The PDK used here is ASAP7 with modified .lib files: the timing, capacitance and power values were changed, while the .lef, .gds and wire RC files are unchanged. All results below are for the modified .lib, and differ from what the original PDK gives.

[config.mk]
export PLATFORM = asap7
export DESIGN_NAME = sub32_serial
export DESIGN_NICKNAME = d
export VERILOG_FILES = /design/src/rtl/alu_pkg.sv /design/src/rtl/sub_slice4.sv /design/src/rtl/sub32_serial.sv
export SDC_FILE = /design/constraint.sdc
export NUM_CORES = 1
export LEC_CHECK = 0
export ABC_AREA = 1
export BUFFER_PORTS_ARGS = -buffer_cell BUFx2_ASAP7_75t_R
export CAP_MARGIN = 20
export CORE_MARGIN = 1.2
export CORE_UTILIZATION = 58
export CORNER = TC
export DETAILED_ROUTE_END_ITERATION = 12
export GPL_TIMING_DRIVEN = 0
export PLACE_DENSITY = 0.89
export SYNTH_ARGS = -nofsm -noshare
export SYNTH_HDL_FRONTEND = slang
export SYNTH_HIERARCHICAL = 1
export SYNTH_MINIMUM_KEEP_SIZE = 0
export SYNTH_SLANG_ARGS = --single-unit
export TC_NLDM_LIB_FILES = /design/modified/asap7sc7p5t_AO_RVT_TT_nldm_211120.lib /design/modified/asap7sc7p5t_INVBUF_RVT_TT_nldm_220122.lib /design/modified/asap7sc7p5t_OA_RVT_TT_nldm_211120.lib /design/modified/asap7sc7p5t_SIMPLE_RVT_TT_nldm_211120.lib /design/modified/asap7sc7p5t_SEQ_RVT_TT_nldm_220123.lib
export TNS_END_PERCENT = 1
[constraint.sdc]
# times in ps, capacitances in fF
create_clock -name clk -period 820 [get_ports clk]
set_input_delay 164 -clock clk [delete_from_list [all_inputs] [get_ports clk]]
set_output_delay 164 -clock clk [all_outputs]
set_load 10 [all_outputs]
[src/rtl/alu_pkg.sv]
// Shared constants and state encoding for the serial ALU subtract path.
package alu_pkg;

  localparam int WIDTH      = 32;
  localparam int SLICE      = 4;
  localparam int NUM_SLICES = WIDTH / SLICE;
  localparam int CNT_W      = $clog2(NUM_SLICES);

  typedef enum logic [1:0] {
    IDLE = 2'd0,
    RUN  = 2'd1,
    DONE = 2'd2
  } state_t;

endpackage

[src/rtl/sub_slice4.sv]
// Combinational 4-bit subtract slice: a4 + ~b4 + ~borrow_in with full
// generate/propagate lookahead; carry_into_msb feeds signed overflow detection.
module sub_slice4 (
  input  logic [3:0] a4,
  input  logic [3:0] b4,
  input  logic       borrow_in,
  output logic [3:0] diff4,
  output logic       borrow_out,
  output logic       carry_into_msb
);

  logic [3:0] g_s;
  logic [3:0] p_s;
  logic [4:0] c_s;
  logic       cin_s;

  // Lookahead carries are each expanded from cin_s so no carry depends on another.
  always_comb begin
    g_s    = a4 & ~b4;
    p_s    = a4 ^ ~b4;
    cin_s  = ~borrow_in;
    c_s[0] = cin_s;
    c_s[1] = g_s[0] | (p_s[0] & cin_s);
    c_s[2] = g_s[1] | (p_s[1] & g_s[0]) | (p_s[1] & p_s[0] & cin_s);
    c_s[3] = g_s[2] | (p_s[2] & g_s[1]) | (p_s[2] & p_s[1] & g_s[0])
           | (p_s[2] & p_s[1] & p_s[0] & cin_s);
    c_s[4] = g_s[3] | (p_s[3] & g_s[2]) | (p_s[3] & p_s[2] & g_s[1])
           | (p_s[3] & p_s[2] & p_s[1] & g_s[0])
           | (p_s[3] & p_s[2] & p_s[1] & p_s[0] & cin_s);
    diff4          = p_s ^ c_s[3:0];
    borrow_out     = ~c_s[4];
    carry_into_msb = c_s[3];
  end

endmodule

[src/rtl/sub32_serial.sv]
// Serial 32-bit subtractor, one 4-bit slice per clock with a registered borrow.
// Define SUB32_SERIAL_COMPARE_EN to add lt_unsigned / lt_signed / eq outputs.
module sub32_serial
  import alu_pkg::*;
(
  input  logic             clk,
  input  logic             reset,
  input  logic             in_valid,
  output logic             in_ready,
  input  logic [WIDTH-1:0] a,
  input  logic [WIDTH-1:0] b,
  input  logic             borrow_in,
  output logic             out_valid,
  input  logic             out_ready,
  output logic [WIDTH-1:0] res_diff,
  output logic             borrow_out,
  output logic             overflow,
  output logic             zero
`ifdef SUB32_SERIAL_COMPARE_EN
  ,
  output logic             lt_unsigned,
  output logic             lt_signed,
  output logic             eq
`endif
);

  localparam logic [CNT_W-1:0] LAST_CNT = CNT_W'(NUM_SLICES - 1);
  localparam logic [CNT_W-1:0] CNT_ONE  = CNT_W'(1);

  state_t           state_r;
  state_t           next_state_s;
  logic [CNT_W-1:0] cnt_r;
  logic [WIDTH-1:0] a_r;
  logic [WIDTH-1:0] b_r;
  logic             borrow_r;
  int               slice_idx_s;
  logic [SLICE-1:0] a4_s;
  logic [SLICE-1:0] b4_s;
  logic [SLICE-1:0] diff4_s;
  logic             slice_borrow_s;
  logic             carry_msb_s;
  logic [WIDTH-1:0] next_diff_s;
  logic             ovf_s;

  sub_slice4 u_slice (
    .a4             (a4_s),
    .b4             (b4_s),
    .borrow_in      (borrow_r),
    .diff4          (diff4_s),
    .borrow_out     (slice_borrow_s),
    .carry_into_msb (carry_msb_s)
  );

  // Slice select and merge of the current slice into the running difference.
  always_comb begin
    slice_idx_s = int'(cnt_r) * SLICE;
    a4_s        = a_r[slice_idx_s +: SLICE];
    b4_s        = b_r[slice_idx_s +: SLICE];
    next_diff_s = res_diff;
    next_diff_s[slice_idx_s +: SLICE] = diff4_s;
    // carry out of the MSB is the inverse of the slice borrow
    ovf_s       = carry_msb_s ^ ~slice_borrow_s;
  end

  // Next-state logic.
  always_comb begin
    next_state_s = state_r;
    case (state_r)
      IDLE:    if (in_valid) next_state_s = RUN;  else next_state_s = IDLE;
      RUN:     if (cnt_r == LAST_CNT) next_state_s = DONE; else next_state_s = RUN;
      DONE:    if (out_ready) next_state_s = IDLE; else next_state_s = DONE;
      default: next_state_s = IDLE;
    endcase
  end

  // State register and registered handshake outputs.
  always_ff @(posedge clk) begin
    if (reset) begin
      state_r   <= IDLE;
      in_ready  <= 1'b1;
      out_valid <= 1'b0;
    end else begin
      state_r   <= next_state_s;
      in_ready  <= (next_state_s == IDLE);
      out_valid <= (next_state_s == DONE);
    end
  end

  // Operand capture, slice iteration and final flag generation.
  always_ff @(posedge clk) begin
    if (reset) begin
      cnt_r       <= {CNT_W{1'b0}};
      a_r         <= {WIDTH{1'b0}};
      b_r         <= {WIDTH{1'b0}};
      borrow_r    <= 1'b0;
      res_diff    <= {WIDTH{1'b0}};
      borrow_out  <= 1'b0;
      overflow    <= 1'b0;
      zero        <= 1'b0;
`ifdef SUB32_SERIAL_COMPARE_EN
      lt_unsigned <= 1'b0;
      lt_signed   <= 1'b0;
      eq          <= 1'b0;
`endif
    end else begin
      case (state_r)
        IDLE: begin
          if (in_valid) begin
            a_r      <= a;
            b_r      <= b;
            borrow_r <= borrow_in;
            cnt_r    <= {CNT_W{1'b0}};
          end
        end
        RUN: begin
          res_diff <= next_diff_s;
          borrow_r <= slice_borrow_s;
          cnt_r    <= cnt_r + CNT_ONE;
          if (cnt_r == LAST_CNT) begin
            borrow_out  <= slice_borrow_s;
            overflow    <= ovf_s;
            zero        <= (next_diff_s == {WIDTH{1'b0}});
`ifdef SUB32_SERIAL_COMPARE_EN
            lt_unsigned <= slice_borrow_s;
            lt_signed   <= next_diff_s[WIDTH-1] ^ ovf_s;
            eq          <= (next_diff_s == {WIDTH{1'b0}});
`endif
          end
        end
        default: begin
        end
      endcase
    end
  end

endmodule

[asap7_excerpts/config.mk]
# From asap7/config.mk (excerpt)
# A value set with ?= is a default, which the design's own settings replace.
export DONT_USE_CELLS          = *x1p*_ASAP7* *xp*_ASAP7*
export DONT_USE_CELLS          += SDF* ICG*
export IO_PLACER_H             ?= M4
export IO_PLACER_V             ?= M5
export PLACE_DENSITY ?= 0.60
export MIN_ROUTING_LAYER       ?= M2
export MIN_CLK_ROUTING_LAYER   ?= M4
export MAX_ROUTING_LAYER       ?= M7
[asap7_excerpts/tech.lef]
# From asap7/lef/asap7_tech_1x_201209.lef (excerpt)
LAYER M1
  TYPE ROUTING ;
  DIRECTION VERTICAL ;
  PITCH 0.036 ;
  WIDTH 0.018 ;
END M1
LAYER M2
  TYPE ROUTING ;
  DIRECTION HORIZONTAL ;
  WIDTH 0.018 ;
  PITCH 0.045 0.036 ;
END M2
LAYER M3
  TYPE ROUTING ;
  DIRECTION VERTICAL ;
  PITCH 0.036 ;
  WIDTH 0.018 ;
END M3
LAYER M4
  TYPE ROUTING ;
  DIRECTION HORIZONTAL ;
  PITCH 0.048 ;
  WIDTH 0.024 ;
END M4
LAYER M5
  TYPE ROUTING ;
  DIRECTION VERTICAL ;
  PITCH 0.048 ;
  WIDTH 0.024 ;
END M5
LAYER M6
  TYPE ROUTING ;
  DIRECTION HORIZONTAL ;
  PITCH 0.064 ;
  WIDTH 0.032 ;
END M6
LAYER M7
  TYPE ROUTING ;
  DIRECTION VERTICAL ;
  PITCH 0.064 ;
  WIDTH 0.032 ;
  TYPE ROUTING ;
  DIRECTION VERTICAL ;
END M7
# From asap7/lef/asap7sc7p5t_28_R_1x_220121a.lef (excerpt)
SITE asap7sc7p5t
  CLASS CORE ;
  SIZE 0.054 BY 0.270 ;
END asap7sc7p5t
[asap7_excerpts/setRC.tcl]
# From asap7/setRC.tcl (excerpt)
# kohm/um and fF/um, for estimates until the routed wires are extracted.
set_layer_rc -layer M2 -resistance 4.62311E-02 -capacitance 1.84542E-01
set_layer_rc -layer M3 -resistance 3.63251E-02 -capacitance 1.53955E-01
set_layer_rc -layer M4 -resistance 2.03083E-02 -capacitance 1.89434E-01
set_layer_rc -layer M5 -resistance 1.93005E-02 -capacitance 1.71593E-01
set_layer_rc -layer M6 -resistance 1.18619E-02 -capacitance 1.76146E-01
set_layer_rc -layer M7 -resistance 1.25311E-02 -capacitance 1.47030E-01
set_wire_rc -signal -resistance 3.23151E-02 -capacitance 1.73323E-01
set_wire_rc -clock -resistance 5.13971E-02 -capacitance 1.44549E-01
[asap7_excerpts/modified/cells.lib]
/* Modified .lib (not the original ASAP7 values) */
/* An excerpt, not the whole library; the values are the modified ones that the flow read. It holds,
   for a selection of cell families, the type with the most total area after synthesis of the first
   run. Some cells of the worst setup path after synthesis of the first run are included. Some of
   that path's arcs have their delay table, with only the index points near the path's slews and
   loads. Where several tables fit an arc's edges, the slowest sets its delay; tables that set no
   delay on this path are left out. Further tables are examples, with their first few index points
   only. All files have the units and conditions of the first. Everything else is left out. */
/* /design/modified/asap7sc7p5t_AO_RVT_TT_nldm_211120.lib (modified) */
library (asap7sc7p5t_AO_RVT_TT_nldm_211120) {
  delay_model : table_lookup;
  capacitive_load_unit (1,ff);
  leakage_power_unit : "1pW";
  time_unit : "1ps";
  voltage_unit : "1V";
  input_threshold_pct_fall : 50;
  input_threshold_pct_rise : 50;
  nom_voltage : 0.7;
  output_threshold_pct_fall : 50;
  output_threshold_pct_rise : 50;
  slew_lower_threshold_pct_fall : 10;
  slew_lower_threshold_pct_rise : 10;
  slew_upper_threshold_pct_fall : 90;
  slew_upper_threshold_pct_rise : 90;
  lu_table_template (delay_template_7x7_x1) {
    variable_1 : input_net_transition;
    variable_2 : total_output_net_capacitance;
  }
  cell (AOI21x1_ASAP7_75t_R) {
    area : 0.11664;
    leakage_power () {
      value : 102.837;
    }
    pin (Y) {
      direction : output;
      function : "(!A1 * !B) + (!A2 * !B)";
      timing () {
        related_pin : "B";
        timing_sense : negative_unate;
        timing_type : combinational;
        when : "(A1 * !A2)";
        cell_rise (delay_template_7x7_x1) {
          index_1 ("10, 20");
          index_2 ("0.72, 1.44, 2.88");
          values ( \
            "19.3943, 24.2553, 33.6795", \
            "24.553, 29.5731, 38.8892" \
          );
        }
      }
    }
    pin (A1) {
      direction : input;
      capacitance : 0.823265;
    }
    pin (A2) {
      direction : input;
      capacitance : 0.712834;
    }
    pin (B) {
      direction : input;
      capacitance : 0.839434;
    }
  }
}
/* /design/modified/asap7sc7p5t_INVBUF_RVT_TT_nldm_220122.lib (modified) */
library (asap7sc7p5t_INVBUF_RVT_TT_nldm_211120) {
  lu_table_template (delay_template_7x7_x1) {
    variable_1 : input_net_transition;
    variable_2 : total_output_net_capacitance;
  }
  power_lut_template (power_template_7x7_x1) {
    variable_1 : input_transition_time;
    variable_2 : total_output_net_capacitance;
  }
  cell (BUFx2_ASAP7_75t_R) {
    area : 0.0729;
    leakage_power () {
      value : 143.247;
    }
    pin (Y) {
      direction : output;
      function : "A";
      internal_power () {
        related_pin : "A";
        rise_power (power_template_7x7_x1) {
          index_1 ("5, 10");
          index_2 ("1.44, 2.88, 5.76");
          values ( \
            "0.112965, 0.118368, 0.123246", \
            "0.110596, 0.11555, 0.121074" \
          );
        }
      }
    }
    pin (A) {
      direction : input;
      capacitance : 0.470166;
    }
  }
  cell (BUFx6f_ASAP7_75t_R) {
    area : 0.1458;
    pin (Y) {
      direction : output;
      function : "A";
      timing () {
        related_pin : "A";
        timing_sense : positive_unate;
        timing_type : combinational;
        cell_fall (delay_template_7x7_x1) {
          index_1 ("10, 20, 40, 80, 160");
          index_2 ("2.88, 5.76, 11.52");
          values ( \
            "18.0395, 20.3349, 24.1777", \
            "21.6856, 23.9485, 27.7916", \
            "27.8192, 30.1943, 34.171", \
            "36.2901, 38.8756, 43.0182", \
            "47.7553, 50.6493, 55.1788" \
          );
        }
      }
    }
    pin (A) {
      direction : input;
      capacitance : 1.05853;
    }
  }
  cell (INVx1_ASAP7_75t_R) {
    area : 0.04374;
    leakage_power () {
      value : 53.2052;
    }
    pin (Y) {
      direction : output;
      function : "!A";
    }
    pin (A) {
      direction : input;
      capacitance : 0.551736;
    }
  }
  cell (INVx2_ASAP7_75t_R) {
    area : 0.05832;
    pin (Y) {
      direction : output;
      function : "!A";
      timing () {
        related_pin : "A";
        timing_sense : negative_unate;
        timing_type : combinational;
        cell_fall (delay_template_7x7_x1) {
          index_1 ("10, 20, 40, 80, 160");
          index_2 ("1.44, 2.88");
          values ( \
            "6.57876, 8.85543", \
            "8.63558, 11.6797", \
            "11.3398, 15.5472", \
            "14.7955, 20.6155", \
            "19.0736, 27.1236" \
          );
        }
      }
    }
    pin (A) {
      direction : input;
      capacitance : 1.0616;
    }
  }
}
/* /design/modified/asap7sc7p5t_OA_RVT_TT_nldm_211120.lib (modified) */
library (asap7sc7p5t_OA_RVT_TT_nldm_211120) {
  lu_table_template (delay_template_7x7_x1) {
    variable_1 : input_net_transition;
    variable_2 : total_output_net_capacitance;
  }
  power_lut_template (power_template_7x7_x1) {
    variable_1 : input_transition_time;
    variable_2 : total_output_net_capacitance;
  }
  cell (OA211x2_ASAP7_75t_R) {
    area : 0.11664;
    leakage_power () {
      value : 164.784;
    }
    pin (Y) {
      direction : output;
      function : "(A1 * B * C) + (A2 * B * C)";
      internal_power () {
        related_pin : "C";
        when : "(!A1 * A2 * B)";
        rise_power (power_template_7x7_x1) {
          index_1 ("5, 10, 20");
          index_2 ("1.44, 2.88, 5.76");
          values ( \
            "0.125891, 0.130026, 0.13531", \
            "0.124573, 0.128801, 0.134447", \
            "0.123634, 0.127538, 0.132844" \
          );
        }
      }
    }
    pin (A1) {
      direction : input;
      capacitance : 0.346545;
    }
    pin (A2) {
      direction : input;
      capacitance : 0.367005;
    }
    pin (B) {
      direction : input;
      capacitance : 0.279607;
    }
    pin (C) {
      direction : input;
      capacitance : 0.287162;
    }
  }
  cell (OA21x2_ASAP7_75t_R) {
    area : 0.10206;
    pin (Y) {
      direction : output;
      function : "(A1 * B) + (A2 * B)";
      timing () {
        related_pin : "A1";
        timing_sense : positive_unate;
        timing_type : combinational;
        cell_fall (delay_template_7x7_x1) {
          index_1 ("10, 20, 40");
          index_2 ("1.44, 2.88");
          values ( \
            "32.903, 37.4576", \
            "36.2089, 40.7582", \
            "42.2328, 46.8136" \
          );
        }
      }
    }
    pin (A1) {
      direction : input;
      capacitance : 0.393826;
    }
    pin (A2) {
      direction : input;
      capacitance : 0.415273;
    }
    pin (B) {
      direction : input;
      capacitance : 0.406584;
    }
  }
}
/* /design/modified/asap7sc7p5t_SIMPLE_RVT_TT_nldm_211120.lib (modified) */
library (asap7sc7p5t_SIMPLE_RVT_TT_nldm_211120) {
  lu_table_template (delay_template_7x7_x1) {
    variable_1 : input_net_transition;
    variable_2 : total_output_net_capacitance;
  }
  cell (AND2x2_ASAP7_75t_R) {
    area : 0.08748;
    leakage_power () {
      value : 164.765;
    }
    pin (Y) {
      direction : output;
      function : "(A * B)";
    }
    pin (A) {
      direction : input;
      capacitance : 0.343161;
    }
    pin (B) {
      direction : input;
      capacitance : 0.373689;
    }
  }
  cell (AND4x1_ASAP7_75t_R) {
    area : 0.10206;
    pin (Y) {
      direction : output;
      function : "(A * B * C * D)";
      timing () {
        related_pin : "D";
        timing_sense : positive_unate;
        timing_type : combinational;
        cell_rise (delay_template_7x7_x1) {
          index_1 ("20, 40, 80");
          index_2 ("0.72, 1.44");
          values ( \
            "30.4526, 34.3982", \
            "32.9234, 36.9211", \
            "36.6372, 40.7112" \
          );
        }
      }
    }
    pin (A) {
      direction : input;
      capacitance : 0.42218;
    }
    pin (B) {
      direction : input;
      capacitance : 0.39229;
    }
    pin (C) {
      direction : input;
      capacitance : 0.390006;
    }
    pin (D) {
      direction : input;
      capacitance : 0.403123;
    }
  }
  cell (FAx1_ASAP7_75t_R) {
    area : 0.20412;
    leakage_power () {
      value : 129.435;
    }
    pin (CON) {
      direction : output;
      function : "(!A * !B) + (!A * !CI) + (!B * !CI)";
      timing () {
        related_pin : "CI";
        timing_sense : negative_unate;
        timing_type : combinational;
        when : "(!A * B)";
        cell_rise (delay_template_7x7_x1) {
          index_1 ("10, 20");
          index_2 ("0.72, 1.44, 2.88");
          values ( \
            "29.1048, 37.5225, 54.0967", \
            "33.4809, 42.0251, 58.5767" \
          );
        }
      }
    }
    pin (SN) {
      direction : output;
      function : "(A * B * !CI) + (A * !B * CI) + (!A * B * CI) + (!A * !B * !CI)";
    }
    pin (A) {
      direction : input;
      capacitance : 1.53465;
    }
    pin (B) {
      direction : input;
      capacitance : 1.67724;
    }
    pin (CI) {
      direction : input;
      capacitance : 1.25535;
    }
  }
  cell (NAND2x1_ASAP7_75t_R) {
    area : 0.08748;
    leakage_power () {
      value : 101.271;
    }
    pin (Y) {
      direction : output;
      function : "(!A) + (!B)";
      timing () {
        related_pin : "A";
        timing_sense : negative_unate;
        timing_type : combinational;
        cell_rise (delay_template_7x7_x1) {
          index_1 ("5, 10");
          index_2 ("0.72, 1.44");
          values ( \
            "17.226, 22.1466", \
            "20.0735, 25.1556" \
          );
        }
      }
    }
    pin (A) {
      direction : input;
      capacitance : 0.871361;
    }
    pin (B) {
      direction : input;
      capacitance : 0.871491;
    }
  }
  cell (NOR2x1_ASAP7_75t_R) {
    area : 0.08748;
    leakage_power () {
      value : 73.0359;
    }
    pin (Y) {
      direction : output;
      function : "(!A * !B)";
      timing () {
        related_pin : "A";
        timing_sense : negative_unate;
        timing_type : combinational;
        cell_rise (delay_template_7x7_x1) {
          index_1 ("5, 10, 20");
          index_2 ("0.72, 1.44");
          values ( \
            "15.6685, 20.4051", \
            "18.2069, 22.9809", \
            "22.2372, 27.5494" \
          );
        }
      }
    }
    pin (A) {
      direction : input;
      capacitance : 0.901224;
    }
    pin (B) {
      direction : input;
      capacitance : 0.915462;
    }
  }
  cell (OR2x2_ASAP7_75t_R) {
    area : 0.08748;
    leakage_power () {
      value : 114.141;
    }
    pin (Y) {
      direction : output;
      function : "(A) + (B)";
      timing () {
        related_pin : "A";
        timing_sense : positive_unate;
        timing_type : combinational;
        cell_fall (delay_template_7x7_x1) {
          index_1 ("10, 20");
          index_2 ("1.44, 2.88, 5.76");
          values ( \
            "29.5998, 33.708, 40.5361", \
            "32.7233, 36.834, 43.6577" \
          );
        }
      }
    }
    pin (A) {
      direction : input;
      capacitance : 0.374971;
    }
    pin (B) {
      direction : input;
      capacitance : 0.385365;
    }
  }
  cell (XNOR2x1_ASAP7_75t_R) {
    area : 0.17496;
    leakage_power () {
      value : 169.614;
    }
    pin (Y) {
      direction : output;
      function : "(A * B) + (!A * !B)";
      timing () {
        related_pin : "A";
        timing_sense : positive_unate;
        timing_type : combinational;
        when : "B";
        cell_rise (delay_template_7x7_x1) {
          index_1 ("40, 80");
          index_2 ("2.88, 5.76");
          values ( \
            "54.1661, 63.9646", \
            "65.5586, 75.5183" \
          );
        }
      }
    }
    pin (A) {
      direction : input;
      capacitance : 1.00291;
    }
    pin (B) {
      direction : input;
      capacitance : 1.00079;
    }
  }
}
/* /design/modified/asap7sc7p5t_SEQ_RVT_TT_nldm_220123.lib (modified) */
library (asap7sc7p5t_SEQ_RVT_TT_nldm_220123) {
  lu_table_template (delay_template_7x7) {
    variable_1 : input_net_transition;
    variable_2 : total_output_net_capacitance;
  }
  power_lut_template (passive_power_template_7x1) {
    variable_1 : input_transition_time;
  }
  cell (DFFHQNx1_ASAP7_75t_R) {
    area : 0.2916;
    leakage_power () {
      value : 197.574;
    }
    pin (QN) {
      direction : output;
      function : "IQN";
      timing () {
        related_pin : "CLK";
        timing_sense : non_unate;
        timing_type : rising_edge;
        cell_fall (delay_template_7x7) {
          index_1 ("5, 10");
          index_2 ("1.44, 2.88, 5.76");
          values ( \
            "55.692, 64.8394, 78.5083", \
            "57.6032, 66.7514, 80.4208" \
          );
        }
      }
    }
    pin (CLK) {
      direction : input;
      capacitance : 0.469989;
      internal_power () {
        when : "(!D * !QN)";
        fall_power (passive_power_template_7x1) {
          index_1 ("5, 10");
          values ( \
            "0.499238, 0.496252" \
          );
        }
      }
    }
    pin (D) {
      direction : input;
      capacitance : 0.553234;
    }
    ff (IQN,IQNN) {
      clocked_on : "CLK";
      next_state : "!D";
    }
  }
}
(results with the modified .lib)
== The excerpt's cells in the synthesized netlist of the first run ==
Cells by type
  DFFHQNx1: count 106, area 30.910 µm²
  BUFx2: count 111, area 8.092 µm²
  OA211x2: count 68, area 7.932 µm²
  NAND2x1: count 58, area 5.074 µm²
  INVx1: count 109, area 4.768 µm²
  AND2x2: count 52, area 4.549 µm²
  AOI21x1: count 37, area 4.316 µm²
  OA21x2: count 40, area 4.082 µm²
  AND4x1: count 19, area 1.939 µm²
  BUFx6f: count 7, area 1.021 µm²
  FAx1: count 2, area 0.408 µm²
  XNOR2x1: count 2, area 0.350 µm²
  INVx2: count 5, area 0.292 µm²
  NOR2x1: count 3, area 0.262 µm²
  OR2x2: count 2, area 0.175 µm²
  types not in the excerpt (16): count 149, area 16.782 µm²
  all cells: count 770, area 90.950 µm²

== Slew, load and delay along the worst setup path after synthesis of the first run ==
No wires, ideal clock.
Start of the path
  kind: register -> register
  launch clock arrival: 0.0 ps
Arc by arc
  DFFHQNx1: timing arc CLK to QN, transitions rise to fall, slew at the input 0.0 ps, output load 4.97 fF, cell delay 72.8 ps, arrival at the output 72.8 ps
  BUFx6f: timing arc A to Y, transitions fall to fall, slew at the input 52.9 ps, output load 3.79 fF, cell delay 31.3 ps, arrival at the output 104.2 ps
  OR2x2: timing arc A to Y, transitions fall to fall, slew at the input 11.0 ps, output load 1.06 fF, cell delay 28.8 ps, arrival at the output 133.0 ps
  BUFx6f: timing arc A to Y, transitions fall to fall, slew at the input 13.5 ps, output load 4.61 fF, cell delay 20.7 ps, arrival at the output 153.7 ps
  OA21x2: timing arc A1 to Y, transitions fall to fall, slew at the input 10.2 ps, output load 0.28 fF, cell delay 29.3 ps, arrival at the output 183.0 ps
  OA211x2: timing arc C to Y, transitions fall to fall, slew at the input 10.1 ps, output load 0.84 fF, cell delay 48.4 ps, arrival at the output 231.4 ps
  AOI21x1: timing arc B to Y, transitions fall to rise, slew at the input 17.7 ps, output load 1.26 fF, cell delay 27.1 ps, arrival at the output 258.5 ps
  INVx1: timing arc A to Y, transitions rise to fall, slew at the input 32.9 ps, output load 1.26 fF, cell delay 13.7 ps, arrival at the output 272.2 ps
  FAx1: timing arc CI to CON, transitions fall to rise, slew at the input 14.8 ps, output load 1.06 fF, cell delay 35.2 ps, arrival at the output 307.5 ps
  INVx2: timing arc A to Y, transitions rise to fall, slew at the input 63.6 ps, output load 2.14 fF, cell delay 15.9 ps, arrival at the output 323.4 ps
  FAx1: timing arc CI to CON, transitions fall to rise, slew at the input 18.1 ps, output load 0.98 fF, cell delay 35.7 ps, arrival at the output 359.1 ps
  XNOR2x1: timing arc A to Y, transitions rise to rise, slew at the input 65.4 ps, output load 3.34 fF, cell delay 63.0 ps, arrival at the output 422.1 ps
  AND4x1: timing arc D to Y, transitions rise to rise, slew at the input 69.6 ps, output load 0.55 fF, cell delay 34.7 ps, arrival at the output 456.8 ps
  INVx1: timing arc A to Y, transitions rise to fall, slew at the input 13.3 ps, output load 0.33 fF, cell delay 6.3 ps, arrival at the output 463.2 ps
  AND2x2: timing arc A to Y, transitions fall to fall, slew at the input 5.7 ps, output load 1.09 fF, cell delay 18.5 ps, arrival at the output 481.6 ps
  AND2x2: timing arc B to Y, transitions fall to fall, slew at the input 8.7 ps, output load 0.70 fF, cell delay 17.7 ps, arrival at the output 499.4 ps
  AND2x4: timing arc B to Y, transitions fall to fall, slew at the input 7.3 ps, output load 0.71 fF, cell delay 15.9 ps, arrival at the output 515.3 ps
  AND2x4: timing arc A to Y, transitions fall to fall, slew at the input 5.9 ps, output load 0.70 fF, cell delay 16.4 ps, arrival at the output 531.7 ps
  AND2x4: timing arc B to Y, transitions fall to fall, slew at the input 5.9 ps, output load 0.71 fF, cell delay 15.5 ps, arrival at the output 547.2 ps
  AND2x4: timing arc A to Y, transitions fall to fall, slew at the input 5.9 ps, output load 0.68 fF, cell delay 16.4 ps, arrival at the output 563.6 ps
  OAI21x1: timing arc A2 to Y, transitions fall to rise, slew at the input 5.9 ps, output load 1.06 fF, cell delay 15.6 ps, arrival at the output 579.2 ps
  INVx2: timing arc A to Y, transitions rise to fall, slew at the input 27.1 ps, output load 0.55 fF, cell delay 7.5 ps, arrival at the output 586.7 ps
At the end point
  data arrival time: 586.7 ps
  data required time: 814.0 ps
  setup slack: 227.3 ps

(results with the modified .lib)
==> summary.md, run 1 <==
| Metric | Value |
|---|---|
| Status | `finished clean` |
| Share of layout cells above drive strength 1 | `50.8%` |
| Clock tree from TritonCTS | `done` |
| Synthesis-stage register bit count | `106` |
| Antenna diodes | `0` |
| Number of global-route vias before repair | `6336` |
| Net count reported at finish | `957` |
| Initial DRC Count | `172` |
| Top area cells in the synthesized netlist | `DFFHQNx1_ASAP7_75t_R (34%), BUFx2_ASAP7_75t_R (8.9%), OA211x2_ASAP7_75t_R (8.7%)` |
| DR pass1 iterations | `4` |
| # fillers | `802` |
| Final Hold Vio Count | `0` |
| Share of synthesized cell area in and, or, nand and nor gates | `18.8%` |
| Area occupied by multi-input gates | `45.1 um2` |
| Clock Root Buffer | `BUFx4_ASAP7_75t_R` |
| Total setup violations reported at the end of the flow | `0` |
| Detailed-route via count | `6643` |
| Initial Utilization | `60.0%` |
| Setup CP Type | `flop to flop` |
| Yosys warning count | `33` |
| Area of the placeable core | `152 um2` |
| Post-place instance area | `101 um2` |
| Cell depth of the worst min-delay path | `2` |
| Largest buffer count on any clock path | `2` |
| Routability Congestion | `0.590` |
| Max-slew violation count | `0` |
| Wire length of the first global-routing pass | `2930 um` |
| Clock transition at the registers of the reported paths | `30 ps` |
| Overflow after GRT | `0` |
| Number of top-level design ports | `106` |
| Syn_nets | `841` |
| Biggest fanout along the worst timing path | `10` |
| Routed wire per std cell | `1.89 um` |
| Final instance area | `103 um2` |
| Final HPWL DP | `1450 um` |
| Worst-Margin Slew | `93.2 ps` |
| Relative slew slack | `70.9%` |
| Clock insertion delay at the later pin of the skew report | `68 ps` |
| Cell type contributing the most total cell area after synthesis | `DFFHQNx1_ASAP7_75t_R` |
| Cell count after synthesis | `770` |
| GRT Resource Usage Total | `10.2%` |
| PD cells | `3260 nW/um2` |
| Setup crit start kind | `flop` |
| Die outline area | `223 um2` |
| Avg Vias per Cell | `6.79` |
| Number of nets with antenna violations after routing | `0` |
| Post-synthesis share of cell area spent on full adders, half adders and majority gates | `0.449%` |
| Worst-case setup margin in the final layout | `163 ps` |
| Combinational family with the most area after synthesis | `compound AO/OA/AOI/OAI gates` |
| Drc violations | `0` |
| Highest ir drop seen on vdd | `0.958 mV` |
| Period Utilization, post-route | `80.1%` |
| Overall die height | `14.9 um` |
| Avg Cell Area, Syn | `0.118 um2` |
| Area of the mapped netlist | `91.0 um2` |
| Class of the tightest hold or removal check | `flop to flop` |
| Chip Width | `14.9 um` |
| R2R cell count | `22` |
| Final sum of negative setup slack | `0 ps` |
| Row count | `45` |
| Count of unique library cells instantiated by Yosys | `31` |
| Buffers on Ports | `105` |
| Max-Cap Viols | `0` |
| RSZ-0062 raised after global routing | `false` |
| Compound-gate portion of the synthesized area | `29.4%` |
| Total chip power | `0.000334 W` |
| CP endpoint kind | `flop` |
| Worst Path Arrival | `713 ps` |
| Fraction of synthesis flops using an asynchronous set or reset pin | `0%` |
| Maximum frequency from static timing analysis | `1520 MHz` |
| Proportion of synthesized chip area in sequential cells | `34.0%` |
| H-tree depth | `3` |
| Leak Pwr | `92.9 nW` |
| Dominant register cell in the synthesized netlist | `DFFHQNx1_ASAP7_75t_R` |
| Setup Skew | `5.09 ps` |
| Worst path required time | `876 ps` |
| Yosys top cell area share | `34.0%` |
| Pin count of the biggest net entering global routing | `16` |
| Count of hold buffers inserted by post-cts repair | `0` |
| Number of gates resized after CTS | `0` |
| DP Worst Slack | `170 ps` |
| Fraction of synthesized cell area in xor and xnor cells | `0.914%` |
| Synth-to-Final Area Change | `12.8%` |
| Final min period | `657 ps` |
| Num Clock Sinks | `106` |
| Clock buffers created by TritonCTS | `9` |
| Footprint of the flip-flops and latches | `30.9 um2` |
| Post-detailed-routing wire length | `1850 um` |
| Post-CTS setup repair buffer count | `0` |
-- report_power, final --
group | internal, W | switching (W)
Combinational | 0.0000508 | 0.0000669
Sequential | 0.000146 | 0.00000664
Clock | 0.0000168 | 0.0000474
Total | 0.000213 | 0.000121
-- worst max-delay path, cell delays in order, from the launching register on --
cell and delay (ps):
DFFHQNx1_ASAP7_75t_R 84, NAND2x2_ASAP7_75t_R 55, BUFx6f_ASAP7_75t_R 33, BUFx2_ASAP7_75t_R 33, OA22x2_ASAP7_75t_R 38, OA21x2_ASAP7_75t_R 29
AOI21x1_ASAP7_75t_R 22, INVx1_ASAP7_75t_R 16, FAx1_ASAP7_75t_R 30, INVx2_ASAP7_75t_R 19, OAI21x1_ASAP7_75t_R 16, INVx1_ASAP7_75t_R 12
OAI21x1_ASAP7_75t_R 17, XNOR2x1_ASAP7_75t_R 65, INVx1_ASAP7_75t_R 22, AND2x2_ASAP7_75t_R 22, AND4x1_ASAP7_75t_R 31, AND3x1_ASAP7_75t_R 23
AND2x2_ASAP7_75t_R 18, AND2x4_ASAP7_75t_R 17, AND2x4_ASAP7_75t_R 16, OAI21x1_ASAP7_75t_R 13, INVx2_ASAP7_75t_R 9
-- placed cells by master (no fill, tap or decap), types with 7 or more instances in the layout --
cell / n
BUFx2_ASAP7_75t_R: 217
INVx1_ASAP7_75t_R: 109
DFFHQNx1_ASAP7_75t_R: 106
OA211x2_ASAP7_75t_R: 68
NAND2x1_ASAP7_75t_R: 58
AND2x2_ASAP7_75t_R: 52
OA21x2_ASAP7_75t_R: 40
AOI21x1_ASAP7_75t_R: 37
OAI21x1_ASAP7_75t_R: 36
AO21x1_ASAP7_75t_R: 34
AND3x1_ASAP7_75t_R: 24
AND4x1_ASAP7_75t_R: 19
AND2x4_ASAP7_75t_R: 15
OA22x2_ASAP7_75t_R: 14
BUFx4_ASAP7_75t_R: 9
BUFx6f_ASAP7_75t_R: 7
-- layer usage --
metal / global-route usage (%) / vias to the layer above / wire length, um
M1: - / 2688 / -
M2: 21.9 / 3457 / 672
M3: 20.7 / 420 / 900
M4: 3.13 / 78 / 183
M5: 3.57 / 0 / 89
M6: 0 / 0 / 0
M7: 0 / - / 0
-- per-stage QoR --
step / cells / utilization, % / hold WS (ps)
3_3_place_gp: 965 / 66.8 / 80.2
2_1_floorplan: 770 / - / 76.5
6_report: 979 / 67.7 / 79.7
3_5_place_dp: 965 / 66.8 / 80.2
5_1_grt: 979 / 67.7 / 82.9
4_1_cts: 979 / 67.7 / 79.7
-- cell usage after synthesis, types with 3 or more instances --
cell,n
INVx1_ASAP7_75t_R,109
OA22x2_ASAP7_75t_R,14
AND2x4_ASAP7_75t_R,15
NOR2x1_ASAP7_75t_R,3
BUFx2_ASAP7_75t_R,111
NAND2x2_ASAP7_75t_R,4
AOI21x1_ASAP7_75t_R,37
INVx3_ASAP7_75t_R,4
DFFHQNx1_ASAP7_75t_R,106
BUFx6f_ASAP7_75t_R,7
AOI22x1_ASAP7_75t_R,4
OA211x2_ASAP7_75t_R,68
AND3x1_ASAP7_75t_R,24
NAND2x1_ASAP7_75t_R,58
AO21x1_ASAP7_75t_R,34
AND2x2_ASAP7_75t_R,52
OA21x2_ASAP7_75t_R,40
INVx2_ASAP7_75t_R,5
OAI21x1_ASAP7_75t_R,36
AND4x1_ASAP7_75t_R,19
BUFx3_ASAP7_75t_R,5
-- registers in the layout (all words and copies together) (netlist names) --
register / count
cnt_r: 3
in_ready: 1
res_diff: 32
borrow_r: 1
a_r: 32
borrow_out: 1
overflow: 1
b_r: 32
out_valid: 1
zero: 1
state_r: 1
-- kinds of logic after synthesis --
group                      Yosys count
AOI/OAI and AO/OA                  237
xor gates and xnor gates             5
adders and majority gates            2
buffers and inverters              241
DFF                                106
and+or+nand+nor                    179
-- final timing paths --
| path | slack (ps) | end | from |
|---|---|---|---|
| min reg2reg | 80 | overflow$_SDFFE_PP0P_ | overflow$_SDFFE_PP0P_ |
| max reg2reg | 163 | zero$_SDFFE_PP0P_ | cnt_r[1]$_SDFFE_PP0P_ |
| min | 80 | overflow$_SDFFE_PP0P_ | overflow$_SDFFE_PP0P_ |
| max | 163 | zero$_SDFFE_PP0P_ | cnt_r[1]$_SDFFE_PP0P_ |
-- layout make-up --
type / count / area share, %
Clock inverter: 3 / 0.242
Inverter: 118 / 5.22
Timing Repair Buffer: 105 / 7.46
Sequential cell: 106 / 30.1
Buffer: 123 / 9.31
Multi-Input combinational cell: 423 / 44.0
Tap cell: 90 / 2.56
Clock buffer: 11 / 1.08
No activity file was read; power rests on OpenSTA's default activity.
==> run 2, diff against run 1 <==
==> constraint.sdc (replaced) <==
# times in ps, capacitances in fF
create_clock -name clk -period 610 [get_ports clk]
set_input_delay 122 -clock clk [delete_from_list [all_inputs] [get_ports clk]]
set_output_delay 122 -clock clk [all_outputs]
set_load 10 [all_outputs]
(results with the modified .lib)
==> summary.md, run 2 (synthesized netlist as in run 1, its figures left out) <==
| Metric | Value |
|---|---|
| Status | `finished, violations left` |
| Violated checks | `setup timing` |
| Most frequent standard cell in the layout excluding fill and tap cells | `BUFx2_ASAP7_75t_R` |
| Final min period | `622 ps` |
| Routability Congestion | `0.590` |
| Final instance area | `104 um2` |
| Number of global-route vias before repair | `6413` |
| Highest-count cells in the layout ignoring fill and taps | `BUFx2_ASAP7_75t_R (215), INVx1_ASAP7_75t_R (109), DFFHQNx1_ASAP7_75t_R (105)` |
| Max-slew violation count | `0` |
| Critical path buffers and inverters | `7` |
| Proportion of power drawn by flip-flops and latches | `44.9%` |
| Row count | `45` |
| H-tree depth | `3` |
| Leading registers by flop count | `a_r: 32 flops, b_r: 32 flops, res_diff: 32 flops` |
| DP Worst Slack | `-40.2 ps` |
| Footprint of the flip-flops and latches | `30.9 um2` |
| M3 Use GR | `20.8%` |
| Clock tree from TritonCTS | `done` |
| Class of the tightest hold or removal check | `flop to flop` |
| CP endpoint kind | `flop` |
| Initial Utilization | `60.0%` |
| Initial DRC Count | `161` |
| Antenna diodes | `0` |
| Internal power summed over all cells | `0.000292 W` |
| M2 demand-to-capacity share in global routing | `22.0%` |
| Slowest cell on crit path | `DFFHQNx2_ASAP7_75t_R` |
| Worst Path Arrival | `688 ps` |
| Area occupied by multi-input gates | `45.4 um2` |
| Net count reported at finish | `973` |
| Worst path required time | `677 ps` |
| Setup CP Type | `flop to flop` |
| Post-detailed-routing wire length | `1880 um` |
| Die outline area | `223 um2` |
| Cell repeated most along the worst path | `AND2x4_ASAP7_75t_R` |
| Clock buffers created by TritonCTS | `9` |
| Detailed-route via count | `6717` |
| Clock transition at the registers of the reported paths | `29 ps` |
| Leak Pwr | `96.3 nW` |
| PD cells | `4370 nW/um2` |
| Relative slew slack | `70.4%` |
| Pin count of the biggest net entering global routing | `16` |
| GRT Resource Usage Total | `10.3%` |
| Chip Width | `14.9 um` |
| Category of cells accounting for the largest share of critical-path delay | `simple AND/OR/NAND/NOR gates` |
| Share of layout cells above drive strength 1 | `51.8%` |
| Clock insertion delay at the later pin of the skew report | `67 ps` |
| Part of the power in combinational logic | `36.2%` |
| Area of the placeable core | `152 um2` |
| Avg Vias per Cell | `6.75` |
| Wire length of the first global-routing pass | `2970 um` |
| Setup Skew | `4.65 ps` |
| Net switching power | `0.000165 W` |
| Highest ir drop seen on vdd | `1.32 mV` |
| Post-place instance area | `101 um2` |
| Buffers on Ports | `105` |
| Final Hold Vio Count | `0` |
| Largest buffer count on any clock path | `2` |
| Final HPWL DP | `1450 um` |
| Number of nets with antenna violations after routing | `0` |
| Overflow after GRT | `0` |
| DR pass1 iterations | `4` |
| Drc violations | `0` |
| Global Route M4 Usage | `3.36%` |
| RSZ-0062 raised after global routing | `true` |
| Count of hold buffers inserted by post-cts repair | `0` |
| Number of top-level design ports | `106` |
| Layer with the highest usage | `M2` |
| Routed wire per std cell | `1.89 um` |
| Largest stage delay on the critical path | `82 ps` |
| # fillers | `772` |
| Synth-to-Final Area Change | `14.7%` |
| Max-Cap Viols | `0` |
| Clock Root Buffer | `BUFx4_ASAP7_75t_R` |
| Period Utilization, post-route | `102%` |
| Total setup violations reported at the end of the flow | `1` |
| Switching share of power | `36.1%` |
| Worst-Margin Slew | `94.8 ps` |
| Cell Chain, Critical Path | `INVx3, NAND2x2, BUFx6f, BUFx4f, OA22x2, OA21x2, AOI21x1, INVx1, FAx1, INVx2, FAx1, XNOR2x1, AND4x1, INVx1, AND2x4, AND2x4, AND2x4, AND2x4, AND2x4, AND2x4, OAI21x1, INVx2` |
| Worst-case setup margin in the final layout | `-11.6 ps` |
| Biggest fanout along the worst timing path | `10` |
| Part of the total power dissipated in the clock network | `19.0%` |
| Maximum frequency from static timing analysis | `1610 MHz` |
| Num Clock Sinks | `106` |
| Overall die height | `14.9 um` |
| Setup crit start kind | `flop` |
-- run 2: cell type report --
type,instances,area share [%]
clock buffer,11,1.06
inverter,118,5.13
clock inverter,3,0.238
multi-input combinational,423,43.5
buffer,121,9.01
sequential,106,29.6
tap,90,2.52
timing repair buffer,123,8.90
-- run 2: worst reg2reg max path, stage delays in order (launching register included) --
cell	delay, ps
DFFHQNx2_ASAP7_75t_R	82
INVx3_ASAP7_75t_R	16
NAND2x2_ASAP7_75t_R	20
BUFx6f_ASAP7_75t_R	24
BUFx4f_ASAP7_75t_R	25
OA22x2_ASAP7_75t_R	36
OA21x2_ASAP7_75t_R	24
AOI21x1_ASAP7_75t_R	29
INVx1_ASAP7_75t_R	18
FAx1_ASAP7_75t_R	42
INVx2_ASAP7_75t_R	19
FAx1_ASAP7_75t_R	42
XNOR2x1_ASAP7_75t_R	66
AND4x1_ASAP7_75t_R	44
INVx1_ASAP7_75t_R	9
AND2x4_ASAP7_75t_R	19
AND2x4_ASAP7_75t_R	16
AND2x4_ASAP7_75t_R	16
AND2x4_ASAP7_75t_R	16
AND2x4_ASAP7_75t_R	17
AND2x4_ASAP7_75t_R	17
OAI21x1_ASAP7_75t_R	16
INVx2_ASAP7_75t_R	8
-- run 2: power by group through the flow --
stage	logic, W	registers [W]	clock network, W
after detailed placement	0.000157	0.000212	0
final	0.000165	0.000205	0.0000866
after CTS	0.000160	0.000205	0.0000874
after floorplan	0.000133	0.000211	0
after global routing	0.000174	0.000206	0.0000938
after global placement	0.000156	0.000212	0
-- run 2: what timing repair did --
action | 4_1_cts | 5_1_grt
gates resized for setup | 6 | 3
pin swaps | 9 | 13
setup buffers | 11 | 7
setup endpoints to repair | 1 | 1
-- run 2: worst paths after layout --
path	start	to	slack [ps]	cells past startpoint
max	cnt_r[0]$_SDFFE_PP0P_	zero$_SDFFE_PP0P_	-12	22
min	overflow$_SDFFE_PP0P_	overflow$_SDFFE_PP0P_	80	2
max reg2reg	cnt_r[0]$_SDFFE_PP0P_	zero$_SDFFE_PP0P_	-12	22
min reg2reg	overflow$_SDFFE_PP0P_	overflow$_SDFFE_PP0P_	80	2
-- run 2: stage by stage --
stage	total power [W]	utilization (%)	std cells	hold slack (ps)	TNS, ps
finish	0.000457	68.9	995	79.7	-11.6
global route	0.000473	68.9	995	82.9	-31.8
CTS	0.000453	68.5	989	79.7	-15.9
detailed placement	0.000370	66.8	965	80.2	-40.2
global placement	0.000368	66.8	965	80.2	-39.5
floorplan	0.000343	-	770	76.5	0
-- run 2: metal layers --
metal / part of all wire (%) / wire length, um
M6: 0 / 0
M5: 5.1 / 95
M4: 11 / 202
M2: 36 / 673
M3: 48 / 907
M7: 0 / 0
==> run 3, diff against run 2 <==
--- a/config.mk
+++ b/config.mk
@@ -8,6 +8,7 @@
 export ABC_AREA = 1
 export BUFFER_PORTS_ARGS = -buffer_cell BUFx2_ASAP7_75t_R
 export CAP_MARGIN = 20
+export CORE_ASPECT_RATIO = 1.5
 export CORE_MARGIN = 1.2
 export CORE_UTILIZATION = 58
 export CORNER = TC
(results with the modified .lib)
==> summary.md, run 3 (synthesized netlist as in run 1, its figures left out) <==
| Metric | Value |
|---|---|
| Num Clock Sinks | `106` |
| Synth-to-Final Area Change | `18.3%` |
| Pin count of the biggest net entering global routing | `20` |
| Clock tree from TritonCTS | `done` |
| Avg Vias per Cell | `6.69` |
| Leak Pwr | `98.8 nW` |
| Slack of the worst reg-to-reg path | `-17 ps` |
| Post-detailed-routing wire length | `2010 um` |
| Routed wire per std cell | `1.96 um` |
| Part of the total power dissipated in the clock network | `22.5%` |
| Biggest fanout along the worst timing path | `8` |
| Wire length of the first global-routing pass | `3130 um` |
| Cell depth of the worst min-delay path | `2` |
| Initial DRC Count | `129` |
| Class of the tightest hold or removal check | `flop to flop` |
| Origin of the critical flop-to-flop path | `cnt_r[0]$_SDFFE_PP0P_` |
| Sink of the worst hold path | `overflow$_SDFFE_PP0P_` |
| Wire length on M2 | `640 um` |
| Detailed-route via count | `6887` |
| Leading registers by flop count | `a_r: 32 flops, b_r: 32 flops, res_diff: 32 flops` |
| Switching share of power | `37.4%` |
| Final instance area | `108 um2` |
| Highest ir drop seen on vdd | `1.83 mV` |
| Initial Utilization | `59.3%` |
| Final min period | `627 ps` |
| Buffers on Ports | `105` |
| Final Hold Vio Count | `0` |
| Highest-count cells in the layout ignoring fill and taps | `BUFx2_ASAP7_75t_R (213), INVx1_ASAP7_75t_R (108), DFFHQNx1_ASAP7_75t_R (105)` |
| Violated checks | `setup timing` |
| Worst path required time | `669 ps` |
| Total chip power | `0.000489 W` |
| Clock buffers created by TritonCTS | `9` |
| Max-slew violation count | `0` |
| Status | `finished, violations left` |
| Area of the placeable core | `153 um2` |
| Category of cells accounting for the largest share of critical-path delay | `simple AND/OR/NAND/NOR gates` |
| Capture point of the worst reg-to-reg path | `zero$_SDFFE_PP0P_` |
| Hold path startpoint | `overflow$_SDFFE_PP0P_` |
| Clock Root Buffer | `BUFx4_ASAP7_75t_R` |
| Relative slew slack | `68.4%` |
| Max-Cap Viols | `0` |
| Count of hold buffers inserted by post-cts repair | `0` |
| # fillers | `785` |
| Cell Chain, Critical Path | `BUFx6f, INVx4, NAND2x2, OA22x2, OA211x2, AOI22x1, FAx1, INVx2, FAx1, XNOR2x1, INVx1, AND2x2, AND4x1, AND3x1, AND2x2, AND2x4, AND2x4, OAI21x1, INVx2` |
| Setup CP Type | `flop to flop` |
| Worst Path Arrival | `686 ps` |
| Worst-case setup margin in the final layout | `-17.1 ps` |
| WL M4 | `173 um` |
| Antenna diodes | `0` |
| Setup Skew | `7.10 ps` |
| Die outline area | `224 um2` |
| Most frequent standard cell in the layout excluding fill and tap cells | `BUFx2_ASAP7_75t_R` |
| Overflow after GRT | `0` |
| Largest buffer count on any clock path | `2` |
| Total setup violations reported at the end of the flow | `1` |
| Period Utilization, post-route | `103%` |
| PD cells | `4550 nW/um2` |
| Slowest cell on crit path | `DFFHQNx2_ASAP7_75t_R` |
| Overall die height | `17.7 um` |
| Chip Width | `12.6 um` |
| Internal power summed over all cells | `0.000306 W` |
| CP endpoint kind | `flop` |
| Net count reported at finish | `983` |
| Worst-Margin Slew | `101 ps` |
| Proportion of power drawn by flip-flops and latches | `41.8%` |
| GRT Resource Usage Total | `10.7%` |
| Number of global-route vias before repair | `6636` |
| R2R cell count | `19` |
| Number of top-level design ports | `106` |
| Routability Congestion | `0.573` |
| RSZ-0062 raised after global routing | `true` |
| Clock transition at the registers of the reported paths | `35 ps` |
| Final HPWL DP | `1540 um` |
| Largest stage delay on the critical path | `77 ps` |
| Share of layout cells above drive strength 1 | `52.6%` |
| H-tree depth | `3` |
| Critical path buffers and inverters | `5` |
| Row count | `56` |
| Part of the power in combinational logic | `35.7%` |
| Length of routed M3 wiring | `1120 um` |
| Setup crit start kind | `flop` |
| Net switching power | `0.000183 W` |
| Drc violations | `0` |
| Clock insertion delay at the later pin of the skew report | `72 ps` |
| Post-place instance area | `102 um2` |
| Utilization after layout | `70.1%` |
| Number of nets with antenna violations after routing | `0` |
| DR pass1 iterations | `4` |
| Maximum frequency from static timing analysis | `1590 MHz` |
==> run 3: layer usage <==
metal / up-vias / part of all wire, % / track usage [%]
M7: - / 0 / 0
M1: 2743 / - / -
M3: 424 / 56 / 25.2
M6: 0 / 0 / 0
M2: 3637 / 32 / 20.2
M4: 83 / 8.6 / 2.69
M5: 0 / 4.0 / 3.10
==> run 3: worst max-delay path by stage <==
| stage | startpoint | end | slack [ps] | depth (start not counted) |
|---|---|---|---|---|
| floorplan | cnt_r[0]$_SDFFE_PP0P_ | zero$_SDFFE_PP0P_ | 17 | 21 |
| global placement | cnt_r[1]$_SDFFE_PP0P_ | zero$_SDFFE_PP0P_ | -42 | 21 |
| detailed placement | cnt_r[1]$_SDFFE_PP0P_ | zero$_SDFFE_PP0P_ | -46 | 21 |
| CTS | cnt_r[0]$_SDFFE_PP0P_ | zero$_SDFFE_PP0P_ | -20 | 21 |
| global route | cnt_r[0]$_SDFFE_PP0P_ | zero$_SDFFE_PP0P_ | -30 | 21 |
| finish | cnt_r[0]$_SDFFE_PP0P_ | zero$_SDFFE_PP0P_ | -17 | 19 |
==> run 3: tightest hold or removal path: stages (launching register included) <==
cell,delay (ps)
DFFHQNx1_ASAP7_75t_R,64
AO21x1_ASAP7_75t_R,34
INVx1_ASAP7_75t_R,7
==> run 3: final cells by class <==
cell class | instances | area, um2 | share of cell area [%]
repair buffers | 133 | 10.3 | 9.56
plain buffers | 121 | 9.48 | 8.81
clock inverters | 6 | 1.74 | 1.61
inverters | 118 | 5.44 | 5.06
multi-input cells | 423 | 45.2 | 42.0
clock buffers | 10 | 1.24 | 1.15
flip-flops and latches | 106 | 30.9 | 28.8
well taps | 112 | 3.27 | 3.04
==> run 3: timing repair <==
| item | CTS | global route |
|---|---|---|
| resized for setup | 7 | 7 |
| setup buffers | 13 | 15 |
| pin swaps | 16 | 16 |
| endpoints found under the setup margin | 1 | 1 |
| gates cloned | 0 | 0 |
==> run 3: metrics by stage <==
step	setup slack [ps]	TNS [ps]	hold slack (ps)	std cells
4_1_cts	-20.4	-20.4	85.0	1015
2_1_floorplan	17.3	0	76.5	770
3_5_place_dp	-46.3	-46.3	85.2	987
3_3_place_gp	-42.1	-42.1	85.6	987
6_report	-17.1	-17.1	84.1	1029
5_1_grt	-29.7	-29.7	90.2	1029
==> run 3: power by group through the flow <==
stage	combinational, W	clock [W]	sequential (W)
2_1_floorplan	0.000133	0	0.000211
4_1_cts	0.000165	0.000110	0.000205
3_5_place_dp	0.000158	0	0.000212
5_1_grt	0.000182	0.000115	0.000205
3_3_place_gp	0.000156	0	0.000212
6_report	0.000174	0.000110	0.000204
